File: src/rtl/blk_pkg.sv
`default_nettype none
// ============================================================================
// Package     : blk_pkg
// Description : Shared sample type, saturation limits and output-buffer state
//               encoding for the block summing stage.
// Revision    : 1.0  initial release
// ============================================================================
package blk_pkg;

    localparam logic [31:0] SAT_MAX = 32'h7FFF_FFFF;
    localparam logic [31:0] SAT_MIN = 32'h8000_0000;

    typedef logic signed [31:0] sample_t;

    typedef enum logic [0:0] {
        BUF_EMPTY = 1'b0,
        BUF_FULL  = 1'b1
    } buf_state_t;

endpackage
`default_nettype wire

File: src/rtl/block_sum_sat_if.sv
`default_nettype none
// ============================================================================
// Interface   : block_sum_sat_if
// Description : Sample input stream and block-sum output stream, both
//               ready/valid. The slave modport is the summing block's view.
// Revision    : 1.0  initial release
// ============================================================================
interface block_sum_sat_if;
    import blk_pkg::*;

    logic    in_valid;
    logic    in_ready;
    sample_t in;
    logic    out_valid;
    logic    out_ready;
    sample_t out;
    logic    out_sat;

    modport master (
        output in_valid, in, out_ready,
        input  in_ready, out_valid, out, out_sat
    );

    modport slave (
        input  in_valid, in, out_ready,
        output in_ready, out_valid, out, out_sat
    );

endinterface
`default_nettype wire

File: src/rtl/sat_add32.sv
`default_nettype none
// ============================================================================
// Module      : sat_add32
// Description : Combinational 32-bit signed add, clamped to the int32 range,
//               with an overflow indication.
// Revision    : 1.0  initial release
// ============================================================================
module sat_add32
    import blk_pkg::*;
(
    input  sample_t a,
    input  sample_t b,
    output sample_t sum,
    output logic    ovf
);

    logic [32:0] w_wide;

    // One guard bit: overflow iff the two top bits of the 33-bit sum differ.
    assign w_wide = {a[31], a} + {b[31], b};
    assign ovf    = w_wide[32] ^ w_wide[31];
    assign sum    = ovf ? (w_wide[32] ? SAT_MIN : SAT_MAX) : w_wide[31:0];

endmodule
`default_nettype wire

File: src/rtl/block_sum_sat.sv
`default_nettype none
// ============================================================================
// Module      : block_sum_sat
// Description : Saturating sum of each BLOCK_LEN-sample block, presented on a
//               one-entry ready/valid output buffer that drains and refills
//               on the same edge.
// Revision    : 1.0  initial release
// ============================================================================
module block_sum_sat
    import blk_pkg::*;
#(
    parameter int BLOCK_LEN = 4
)(
    input  wire logic         clk,
    input  wire logic         reset,
    block_sum_sat_if.slave    bus
);

    localparam int              CNT_W      = (BLOCK_LEN > 1) ? $clog2(BLOCK_LEN) : 1;
    localparam logic [CNT_W-1:0] c_LAST_CNT = CNT_W'(BLOCK_LEN - 1);

    sample_t          r_acc;
    logic [CNT_W-1:0] r_cnt;
    logic             r_sat_flag;
    sample_t          r_out;
    logic             r_out_sat;
    buf_state_t       r_state;
    buf_state_t       w_state_next;

    logic             w_last;
    logic             w_accept;
    logic             w_complete;
    sample_t          w_addend;
    sample_t          w_sum;
    logic             w_ovf;

    assign w_last     = (r_cnt == c_LAST_CNT);
    // Only the completing sample has to wait for a full, blocked buffer.
    assign bus.in_ready = ~((r_state == BUF_FULL) & ~bus.out_ready & w_last);
    assign w_accept   = bus.in_valid & bus.in_ready;
    assign w_complete = w_accept & w_last;
    // Gate the data so an idle (possibly X) input never reaches the adder.
    assign w_addend   = w_accept ? bus.in : '0;

    sat_add32 u_sat_add32 (
        .a   (r_acc),
        .b   (w_addend),
        .sum (w_sum),
        .ovf (w_ovf)
    );

    always_ff @(posedge clk) begin
        if (reset) begin
            r_acc      <= '0;
            r_cnt      <= '0;
            r_sat_flag <= 1'b0;
            r_out      <= '0;
            r_out_sat  <= 1'b0;
        end else if (w_accept) begin
            if (w_last) begin
                r_out      <= w_sum;
                r_out_sat  <= r_sat_flag | w_ovf;
                r_acc      <= '0;
                r_cnt      <= '0;
                r_sat_flag <= 1'b0;
            end else begin
                r_acc      <= w_sum;
                r_cnt      <= r_cnt + CNT_W'(1);
                r_sat_flag <= r_sat_flag | w_ovf;
            end
        end
    end

    always_ff @(posedge clk) begin
        if (reset) begin
            r_state <= BUF_EMPTY;
        end else begin
            r_state <= w_state_next;
        end
    end

    always_comb begin
        w_state_next = r_state;
        case (r_state)
            BUF_EMPTY: if (w_complete)                   w_state_next = BUF_FULL;
            BUF_FULL:  if (bus.out_ready & ~w_complete)  w_state_next = BUF_EMPTY;
            default:                                     w_state_next = BUF_EMPTY;
        endcase
    end

    assign bus.out_valid = (r_state == BUF_FULL);
    assign bus.out       = r_out;
    assign bus.out_sat   = r_out_sat;

endmodule
`default_nettype wire

File: src/flat_wrapper.sv
// flat-port wrapper written by rule: the top's interface ports become plain ports
module block_sum_sat_flat import blk_pkg::*;
#(
    parameter int BLOCK_LEN = 4
)
  (clk, reset, bus_in_valid, bus_in, bus_out_ready, bus_in_ready, bus_out_valid, bus_out, bus_out_sat);
  block_sum_sat_if bus_i ();
  input  wire logic clk;
  input  wire logic reset;
  input wire logic [$bits(bus_i.in_valid)-1:0] bus_in_valid;
  input wire logic [$bits(bus_i.in)-1:0] bus_in;
  input wire logic [$bits(bus_i.out_ready)-1:0] bus_out_ready;
  output wire logic [$bits(bus_i.in_ready)-1:0] bus_in_ready;
  output wire logic [$bits(bus_i.out_valid)-1:0] bus_out_valid;
  output wire logic [$bits(bus_i.out)-1:0] bus_out;
  output wire logic [$bits(bus_i.out_sat)-1:0] bus_out_sat;
  assign bus_i.in_valid = bus_in_valid;
  assign bus_i.in = bus_in;
  assign bus_i.out_ready = bus_out_ready;
  assign bus_in_ready = bus_i.in_ready;
  assign bus_out_valid = bus_i.out_valid;
  assign bus_out = bus_i.out;
  assign bus_out_sat = bus_i.out_sat;
  block_sum_sat #(.BLOCK_LEN(BLOCK_LEN)) u_core (.clk(clk), .reset(reset), .bus(bus_i));
endmodule
File: config.mk
export PLATFORM = asap7
export DESIGN_NAME = block_sum_sat_flat
export DESIGN_NICKNAME = d
export VERILOG_FILES = /design/src/rtl/blk_pkg.sv /design/src/rtl/block_sum_sat_if.sv /design/src/rtl/sat_add32.sv /design/src/rtl/block_sum_sat.sv /design/src/flat_wrapper.sv
export SDC_FILE = /design/constraint.sdc
export NUM_CORES = 1
export LEC_CHECK = 0
export BUFFER_PORTS_ARGS = -buffer_cell BUFx2_ASAP7_75t_R
export CELL_PAD_IN_SITES_DETAIL_PLACEMENT = 1
export CELL_PAD_IN_SITES_GLOBAL_PLACEMENT = 2
export CORE_UTILIZATION = 41
export CORNER = BC
export CTS_CLUSTER_DIAMETER = 40
export DETAILED_ROUTE_END_ITERATION = 16
export GPL_ROUTABILITY_DRIVEN = 0
export GPL_TIMING_DRIVEN = 0
export PLACE_DENSITY_LB_ADDON = 0.1
export SLEW_MARGIN = 40
export SYNTH_ARGS = -nofsm -noshare
export SYNTH_HDL_FRONTEND = slang
export SYNTH_HIERARCHICAL = 1
export SYNTH_MINIMUM_KEEP_SIZE = 0
export SYNTH_SLANG_ARGS = --single-unit
export TNS_END_PERCENT = 5
File: constraint.sdc
# times in ps, capacitances in fF
create_clock -name clk -period 825 [get_ports clk]
set_clock_uncertainty 5 [all_clocks]
set_input_delay 82.5 -clock clk [delete_from_list [all_inputs] [get_ports clk]]
set_output_delay 82.5 -clock clk [all_outputs]
set_load 1 [all_outputs]
==> results of run 1 <==
-- cells by family (layout without fill, tap and decap cells) --
kind of cell | count (synthesis) | count (layout)
and+or+nand+nor | 224 | 224
AOI/OAI and AO/OA | 178 | 178
DFF | 69 | 69
adders and majority gates | 35 | 35
buffers and inverters | 124 | 209
xor gates and xnor gates | 58 | 58
-- worst reg2reg max path, stage delays in order (launching register included) --
cell      delay, ps
DFFHQNx1         49
OR4x1            33
BUFx6f           17
BUFx2            28
AND3x1           27
OA211x2          33
OR4x1            29
AO211x2          20
AND2x2           21
AO21x1           19
OA21x2           19
AO21x1           18
MAJx2            22
FAx1             34
BUFx2            32
NOR2x1           27
BUFx2            32
AO21x1           24
OR4x1            26
OA211x2          27
-- synth_stat cells (3+ instances only) --
library cell	number
AND3x1	54
XNOR2x2	10
AND4x1	5
BUFx2	30
OA211x2	45
OA21x2	14
BUFx3	7
BUFx6f	9
OR4x1	36
AO221x1	12
AO21x1	56
OR2x2	10
AND2x2	86
DFFHQNx1	69
AOI21x1	3
INVx1	77
OR3x1	5
NOR2x1	6
NAND2x1	11
OAI21x1	3
XOR2x2	48
MAJx2	33
AO32x1	34
-- layout make-up --
type | count | area share [%]
clock inverters | 6 | 0.568
flip-flops and latches | 69 | 21.8
repair buffers | 69 | 5.44
plain buffers | 46 | 4.45
clock buffers | 10 | 1.47
multi-input cells | 495 | 59.3
well taps | 104 | 3.28
inverters | 78 | 3.72
-- sequential cells by signal (all words and copies together), names as in the netlist --
name                  count
u_core/bus.out           32
u_core/r_acc             32
u_core/r_cnt              2
u_core/bus.out_sat        1
u_core/bus.out_valid      1
u_core/r_sat_flag         1
-- path summary, 6_finish.rpt --
path | startpoint | endpoint | slack [ps] | depth (start not counted)
hold / removal | reset | u_core/r_cnt[0]$_SDFFE_PP0P_ | 32 | 2
setup / recovery | u_core/r_cnt[0]$_SDFFE_PP0P_ | u_core/bus.out[21]$_SDFFE_PP0P_ | 282 | 19
setup reg to reg | u_core/r_cnt[0]$_SDFFE_PP0P_ | u_core/bus.out[21]$_SDFFE_PP0P_ | 282 | 19
hold reg to reg | u_core/r_acc[31]$_SDFFE_PP0P_ | u_core/r_acc[31]$_SDFFE_PP0P_ | 42 | 2
-- per-layer routing --
metal / up-vias / GRT usage [%] / wire (um)
M7: - / 0 / 0
M6: 0 / 0 / 0
M4: 59 / 2.38 / 142
M2: 3799 / 23.5 / 935
M3: 290 / 21.1 / 1090
M5: 0 / 2.54 / 64
M1: 2616 / - / -
-- power by group through the flow --
stage	registers, uW	logic (uW)	clock network [uW]
after floorplan	147	143	0
after global placement	147	163	0
after detailed placement	147	164	0
after CTS	142	165	104
after global routing	143	172	108
final	142	165	102
-- through the flow --
step,setup WS (ps),cells,area (um^2)
floorplan,298,688,82.5
global placement,236,861,90.5
detailed placement,232,861,90.5
CTS,285,877,92.4
global route,267,877,92.4
finish,282,877,92.4
==> metrics.md, run 1 <==
| Metric | Value |
|---|---|
| Crit path DAT | `586 ps` |
| Worst Hold Class | `input pin to flip-flop` |
| Critical Path Fanout Max | `10` |
| Share of layout cells above drive strength 1 | `50.5%` |
| Initial Util | `41.5%` |
| RSZ-0062 raised after global routing | `no` |
| Highest Clock Rate | `1.84 GHz` |
| Clock Latency Late Sink | `49 ps` |
| CORE AREA | `199 um^2` |
| Crit-path leading delay family | `simple AND/OR/NAND/NOR gates` |
| Largest family of logic cells by synthesized area | `simple AND/OR/NAND/NOR gates` |
| Sequential share of the synthesized area | `24.4%` |
| Syn avg cell area | `0.120 um^2` |
| Synth Flop Type | `DFFHQNx1` |
| Post-Synthesis Cells | `688` |
| Switching power | `138 uW` |
| Simple-Gate Fraction of Synth Area | `25.1%` |
| Nets | `806` |
| Fill count | `1371` |
| DIE AREA | `262 um^2` |
| Final hold violations | `0` |
| Final setup TNS | `0 ps` |
| Cell area power density | `4430 mW/mm^2` |
| Rows | `52` |
| Resized cells post-CTS | `0` |
| WS Path Type | `flip-flop to flip-flop` |
| CTS root buffer | `BUFx4` |
| # hold bufs at CTS | `0` |
| Clock group share of total power | `24.9%` |
| Sequential Power Share | `34.8%` |
| Die Span Y | `16.2 um` |
| Distinct cell type count after synthesis | `41` |
| Fin. max-slew vios | `0` |
| Via/cell ratio | `7.71` |
| Reg clk slew, reported paths | `20 ps` |
| Area contributors post-synth | `DFFHQNx1 (24%), XOR2x2 (9.3%), AND2x2 (9.1%)` |
| Max_slew headroom | `83.6%` |
| Ant. Diodes | `0` |
| XOR/XNOR Fraction of Synth Area | `11.3%` |
| IO Count | `71` |
| Sw frac | `33.6%` |
| Ys async rst share | `0%` |
| Sequential Area | `20.1 um^2` |
| Gr ovfl total | `0` |
| Combinational power share | `40.3%` |
| CP Launch Type | `flip-flop` |
| CTS Buffer Depth | `2` |
| #FFs+latches synth | `69` |
| GRT Util Overall | `10.2%` |
| Pint | `272 uW` |
| # port buffers | `69` |
| Setup crit end kind | `flip-flop` |
| Vias in the first global route | `6537` |
| Syn_nets | `726` |
| Peak VDD IR | `1.43 mV` |
| Area growth, synth to finish | `12.1%` |
| Largest net degree at the start of global routing | `14` |
| Compound-Gate Fraction of Synth Area | `24.3%` |
| Worst EP required | `868 ps` |
| Commonest non-fill, non-tap cells in the layout | `BUFx2 (99), AND2x2 (86), INVx1 (77)` |
| DR WL/cell | `2.54 um` |
| Tot Pwr | `409 uW` |
| Commonest non-fill, non-tap cell in the layout | `BUFx2` |
| Final setup viols | `0` |
| CP max-delay cell | `DFFHQNx1` |
| Clock sinks | `69` |
| DP HPWL | `1720 um` |
| Final core occ | `46.5%` |
| Syn Std Cell Area | `82.5 um^2` |
| Post-CTS setup buffer count | `0` |
| Multi-input gate area | `54.8 um^2` |
| DR DRC count | `0` |
| Crit-path max cell delay | `49 ps` |
| First-pass detailed-route iteration total | `4` |
| Max cap viols | `0` |
| Status | `finished clean` |
| H-tree depth | `3` |
| Post-DRT Antenna Nets | `0` |
| Via count | `6764` |
| DRT iter0 DRCs | `186` |
| Yosys Warn Count | `34` |
| Post-synth top area share | `24.4%` |
| CTS Buf Count | `9` |
| First-pass GRT wire length | `3400 um` |
| Least-Margin Pin Slew | `52.4 ps` |
| Crit path time final | `543 ps` |
| Hold_ws | `32.2 ps` |
| Adder-cell share of the synthesized area | `5.75%` |
| CTS tree | `done` |
| DRT Wirelength | `2230 um` |
| Fin crit share | `65.8%` |
| Critical-path cell list | `OR4x1 > BUFx6f > BUFx2 > AND3x1 > OA211x2 > OR4x1 > AO211x2 > AND2x2 > AO21x1 > OA21x2 > AO21x1 > MAJx2 > FAx1 > BUFx2 > NOR2x1 > BUFx2 > AO21x1 > OR4x1 > OA211x2` |
| Die width | `16.2 um` |
| Buf+Inv Stages, Crit Path | `4` |
| Leak Pwr | `0.0685 uW` |
| Cell taking the most area after synthesis | `DFFHQNx1` |
(Power assumes the default switching activity.)
==> run 2, diff against run 1 <==
- CORE_UTILIZATION: 41 -> 39
- clock period: 825 -> 560 ps (I/O delays scaled with it)
==> run 2 against run 1 <==
  * Critical path type unchanged
  * Largest power group unchanged
  * Flip-flop and latch count is the same
  * Utilization shrank 1.7 points
  * Clock-buffer cell count grew 1
  * Non-clock buffer count is the same
  * Largest cell class unchanged
  * Hold slack lost 27 ps
==> metrics.md, run 2 (synthesis gave the netlist of run 1 again) <==
| Metric | Value |
|---|---|
| Status | `finished clean` |
| Pre-CTS worst setup slack | `-9.62 ps` |
| IO Count | `71` |
| Clock Latency Late Sink | `50 ps` |
| Initial Util | `39.8%` |
| Post-CTS setup buffer count | `0` |
| DRT Wirelength | `2250 um` |
| Wire length on M4 | `120 um` |
| Critical Path Fanout Max | `10` |
| Worst Hold Class | `input pin to flip-flop` |
| CP max-delay cell | `DFFHQNx1` |
| Commonest non-fill, non-tap cell in the layout | `BUFx2` |
| Peak VDD IR | `2.08 mV` |
| Share of layout cells above drive strength 1 | `50.7%` |
| Max_slew headroom | `83.6%` |
| WS Path Type | `flip-flop to flip-flop` |
| Crit-path max cell delay | `49 ps` |
| Cell area power density | `6680 mW/mm^2` |
| Worst EP required | `603 ps` |
| Reg clk slew, reported paths | `22 ps` |
| Buf+Inv Stages, Crit Path | `4` |
| RSZ-0062 raised after global routing | `no` |
| First-pass GRT wire length | `3420 um` |
| Clock sinks | `69` |
| WHS Endpoint | `u_core/r_cnt[0]$_SDFFE_PP0P_` |
| R2R depth | `19` |
| CTS Buffer Depth | `2` |
| H-tree depth | `3` |
| Crit path time final | `536 ps` |
| Critical-path cell list | `OR4x1 > BUFx6f > BUFx2 > AND3x1 > OA211x2 > OR4x1 > AO211x2 > AND2x2 > AO21x1 > OA21x2 > AO21x1 > MAJx2 > FAx1 > BUFx2 > NOR2x2 > BUFx2 > AO21x1 > OR4x1 > OA211x2` |
| Via/cell ratio | `7.69` |
| CTS Buf Count | `9` |
| Via count | `6760` |
| Fin crit share | `95.7%` |
| Hold_sp | `reset` |
| CORE AREA | `207 um^2` |
| CTS root buffer | `BUFx4` |
| Internal reg-to-reg setup slack | `24 ps` |
| Post-Layout Cell Count | `879` |
| Least-Margin Pin Slew | `52.5 ps` |
| DR DRC count | `0` |
| Number of instances in the placed design | `863` |
| Commonest non-fill, non-tap cells in the layout | `BUFx2 (98), AND2x2 (86), INVx1 (77)` |
| CTS tree | `done` |
| # port buffers | `69` |
| Setup crit end kind | `flip-flop` |
| Final hold violations | `0` |
| R2R Path Start | `u_core/r_cnt[0]$_SDFFE_PP0P_` |
| Die Span Y | `16.5 um` |
| Gr ovfl total | `0` |
| FF-to-FF End | `u_core/bus.out[22]$_SDFFE_PP0P_` |
| Die width | `16.5 um` |
| M3 WL | `1090 um` |
| Fin. max-slew vios | `0` |
| Rows | `53` |
| Vias in the first global route | `6540` |
| Crit-path leading delay family | `compound AO/OA/AOI/OAI gates` |
| Final setup viols | `0` |
| Hold-critical path depth | `2` |
| Crit path DAT | `579 ps` |
| WL M2 | `988 um` |
| Ant. Diodes | `0` |
| First-pass detailed-route iteration total | `4` |
| CP Launch Type | `flip-flop` |
| DIE AREA | `274 um^2` |
| Largest net degree at the start of global routing | `14` |
| DR WL/cell | `2.55 um` |
| # hold bufs at CTS | `0` |
| Highest Clock Rate | `1.87 GHz` |
| DRT iter0 DRCs | `133` |
| DP HPWL | `1730 um` |
| GRT Util Overall | `9.69%` |
| Final WS setup | `24.0 ps` |
| Nets | `806` |
| Final core occ | `44.8%` |
| Max cap viols | `0` |
| WP depth | `19` |
| Leak Pwr | `0.0689 uW` |
| Post-DRT Antenna Nets | `0` |
| Area growth, synth to finish | `12.5%` |
run 2: report_power, final:
| part | internal [uW] | switching [uW] |
|---|---|---|
| Clock | 80.6 | 84.2 |
| Combinational | 126 | 119 |
| Sequential | 206 | 4.08 |
| Total | 412 | 208 |
run 2: layout make-up:
class / instances / area [um^2]
fill: 1429 / 114
multi-input combinational: 495 / 54.9
sequential: 69 / 20.1
timing repair buffer: 69 / 5.03
buffer: 46 / 4.13
inverter: 78 / 3.44
tap: 106 / 3.09
clock buffer: 11 / 1.59
clock inverter: 5 / 0.467
run 2: metal layers:
layer / global-route usage [%] / share of wire (%) / vias up
M5: 1.98 / 2.0 / 0
M6: 0 / 0 / 0
M7: 0 / 0 / -
M1: - / - / 2616
M3: 19.8 / 49 / 271
M2: 22.9 / 44 / 3818
M4: 2.22 / 5.3 / 55
run 2: timing repair:
| item | 4_1_cts | 5_1_grt |
|---|---|---|
| gates resized for setup | 0 | 3 |
| hold endpoints to repair | 0 | 0 |
| endpoints found under the setup margin | 0 | 21 |
run 2: worst max-delay path by stage:
stage / slack [ps] / endpoint / start
3_3_place_gp: -5 / u_core/bus.out[22]$_SDFFE_PP0P_ / bus_out_ready
6_report: 24 / u_core/bus.out[22]$_SDFFE_PP0P_ / u_core/r_cnt[0]$_SDFFE_PP0P_
3_5_place_dp: -10 / u_core/bus.out[22]$_SDFFE_PP0P_ / bus_out_ready
4_1_cts: 18 / u_core/bus.out[22]$_SDFFE_PP0P_ / u_core/r_cnt[0]$_SDFFE_PP0P_
5_1_grt: 6 / u_core/bus.out[22]$_SDFFE_PP0P_ / u_core/r_cnt[0]$_SDFFE_PP0P_
2_1_floorplan: 60 / u_core/r_acc[28]$_SDFFE_PP0P_ / bus_out_ready
run 2: per-stage QoR:
step	TNS, ps	power, uW	hold WS, ps	area, um^2
6_report	0	620	4.74	92.8
5_1_grt	0	636	1.91	92.8
4_1_cts	0	619	3.90	92.7
3_5_place_dp	-136	460	42.5	90.6
3_3_place_gp	-25.6	458	41.9	90.6
2_1_floorplan	0	427	40.1	82.5
==> run 3, diff against run 2 <==
- CTS_BUF_LIST: not set -> BUFx8_ASAP7_75t_R
==> run 3 against run 2 <==
  * Cell area is 0.14% higher
  * Final cell count stayed put
  * Total power grew 0.53%
  * Sequential share of layout area barely moved
  * Via count decreased by 0.38%
  * Utilization is 0.063 points higher
==> metrics.md, run 3 (synthesis gave the netlist of run 1 again) <==
| Metric | Value |
|---|---|
| Tot Pwr | `623 uW` |
| Post-Layout Cell Count | `879` |
| Rows | `53` |
| Hold-critical path depth | `2` |
| Design Area, Final | `92.9 um^2` |
| First-pass detailed-route iteration total | `4` |
| GRT Util Overall | `9.70%` |
| Fin crit share | `95.8%` |
| CTS tree | `done` |
| Max cap viols | `0` |
| Final setup viols | `0` |
| Via/cell ratio | `7.66` |
| Critical Path Fanout Max | `10` |
| Initial Util | `39.8%` |
| Commonest non-fill, non-tap cell in the layout | `BUFx2` |
| Nets | `806` |
| Final core occ | `44.9%` |
| Die width | `16.5 um` |
| Max_slew headroom | `83.1%` |
| Crit path DAT | `571 ps` |
| Reg clk slew, reported paths | `15 ps` |
| RSZ-0062 raised after global routing | `no` |
| Via count | `6734` |
| # port buffers | `69` |
| R2R depth | `19` |
| DR DRC count | `0` |
| Vias in the first global route | `6570` |
| Final hold violations | `0` |
| CTS Buf Count | `9` |
| Cell Area, Placed | `90.6 um^2` |
| Leak Pwr | `0.0690 uW` |
| DIE AREA | `274 um^2` |
| CORE AREA | `207 um^2` |
| # hold bufs at CTS | `0` |
| FF-to-FF End | `u_core/bus.out[22]$_SDFFE_PP0P_` |
| WHS Endpoint | `u_core/r_cnt[0]$_SDFFE_PP0P_` |
| IO Count | `71` |
| Crit path time final | `536 ps` |
| Share of layout cells above drive strength 1 | `50.7%` |
| CP Launch Type | `flip-flop` |
| DRT iter0 DRCs | `158` |
| DP HPWL | `1730 um` |
| Post-DRT Antenna Nets | `0` |
| Worst Hold Class | `input pin to flip-flop` |
| R2R Path Start | `u_core/r_cnt[0]$_SDFFE_PP0P_` |
| Ant. Diodes | `0` |
| Clock Latency Late Sink | `42 ps` |
| Clock sinks | `69` |
| Internal reg-to-reg setup slack | `24 ps` |
| CTS Buffer Depth | `2` |
| Peak VDD IR | `1.53 mV` |
| Hold_ws | `13.5 ps` |
| DRT Wirelength | `2240 um` |
| Setup crit end kind | `flip-flop` |
| Number of instances in the placed design | `863` |
| Worst EP required | `595 ps` |
| Die Span Y | `16.5 um` |
| Hold_sp | `reset` |
| Area growth, synth to finish | `12.7%` |
| Largest net degree at the start of global routing | `14` |
| Cell area power density | `6700 mW/mm^2` |
| Fin. max-slew vios | `0` |
| Status | `finished clean` |
| Commonest non-fill, non-tap cells in the layout | `BUFx2 (98), AND2x2 (86), INVx1 (77)` |
| Least-Margin Pin Slew | `54.2 ps` |
| WS Path Type | `flip-flop to flip-flop` |
| First-pass GRT wire length | `3420 um` |
| Gr ovfl total | `0` |
| Highest Clock Rate | `1.86 GHz` |
| H-tree depth | `3` |
| DR WL/cell | `2.55 um` |
| CTS root buffer | `BUFx8` |
-- run 3: cell types whose count changed in the layout (fill, tap and decap cells not counted) --
cell / change
BUFx4: -9
BUFx8: +9
BUFx12: -1
BUFx24: -1
INVx2: +1
INVx4: +1
-- run 3: worst max-delay path: stages (launching register included) --
cell	delay [ps]
DFFHQNx1	47
OR4x1	32
BUFx6f	18
BUFx2	24
AND3x1	25
OA211x2	33
OR4x1	29
AO211x2	20
AND2x2	21
AO21x1	19
OA21x2	19
AO21x1	18
MAJx2	21
FAx1	27
BUFx2	39
NOR2x2	20
BUFx2	30
AO21x1	23
OR4x1	26
OA211x2	27
-- run 3: worst max-delay path by stage --
stage / from / to / slack [ps] / depth (start not counted)
2_1_floorplan: bus_out_ready / u_core/r_acc[28]$_SDFFE_PP0P_ / 60 / 20
3_3_place_gp: bus_out_ready / u_core/bus.out[22]$_SDFFE_PP0P_ / -5 / 20
3_5_place_dp: bus_out_ready / u_core/bus.out[22]$_SDFFE_PP0P_ / -10 / 20
4_1_cts: u_core/r_cnt[0]$_SDFFE_PP0P_ / u_core/bus.out[22]$_SDFFE_PP0P_ / 18 / 19
5_1_grt: u_core/r_cnt[0]$_SDFFE_PP0P_ / u_core/bus.out[22]$_SDFFE_PP0P_ / 7 / 19
6_report: u_core/r_cnt[0]$_SDFFE_PP0P_ / u_core/bus.out[22]$_SDFFE_PP0P_ / 24 / 19
-- run 3: area by class of cell --
cell class	count	area, um^2
clock inverters	7	0.612
flip-flops and latches	69	20.1
inverters	78	3.44
plain buffers	46	4.13
clock buffers	9	1.57
multi-input cells	495	54.9
well taps	106	3.09
fillers	1424	114
repair buffers	69	5.03
-- run 3: timing repair --
| action | in CTS | in global routing |
|---|---|---|
| setup endpoints to repair | 0 | 15 |
| resized for setup | 0 | 3 |
| endpoints found under the hold margin | 0 | 0 |
| setup buffers | 0 | 0 |
-- run 3: routing by layer --
metal	global-route usage (%)	vias up	routed length, um
M1	-	2616	-
M2	22.9	3762	976
M3	19.7	295	1090
M4	1.89	61	123
M5	2.49	0	52
M6	0	0	0
M7	0	-	0
-- run 3: power breakdown --
part	internal [uW]	switching, uW	total [uW]
logic	126	119	245
clock network	80.6	86.3	167
registers	207	4.08	211
-- run 3: through the flow --
step,TNS (ps),setup slack [ps]
after floorplan,0,60.0
after global placement,-25.6,-5.29
after global routing,0,6.77
after detailed placement,-136,-9.62
after CTS,0,18.2
final,0,23.6
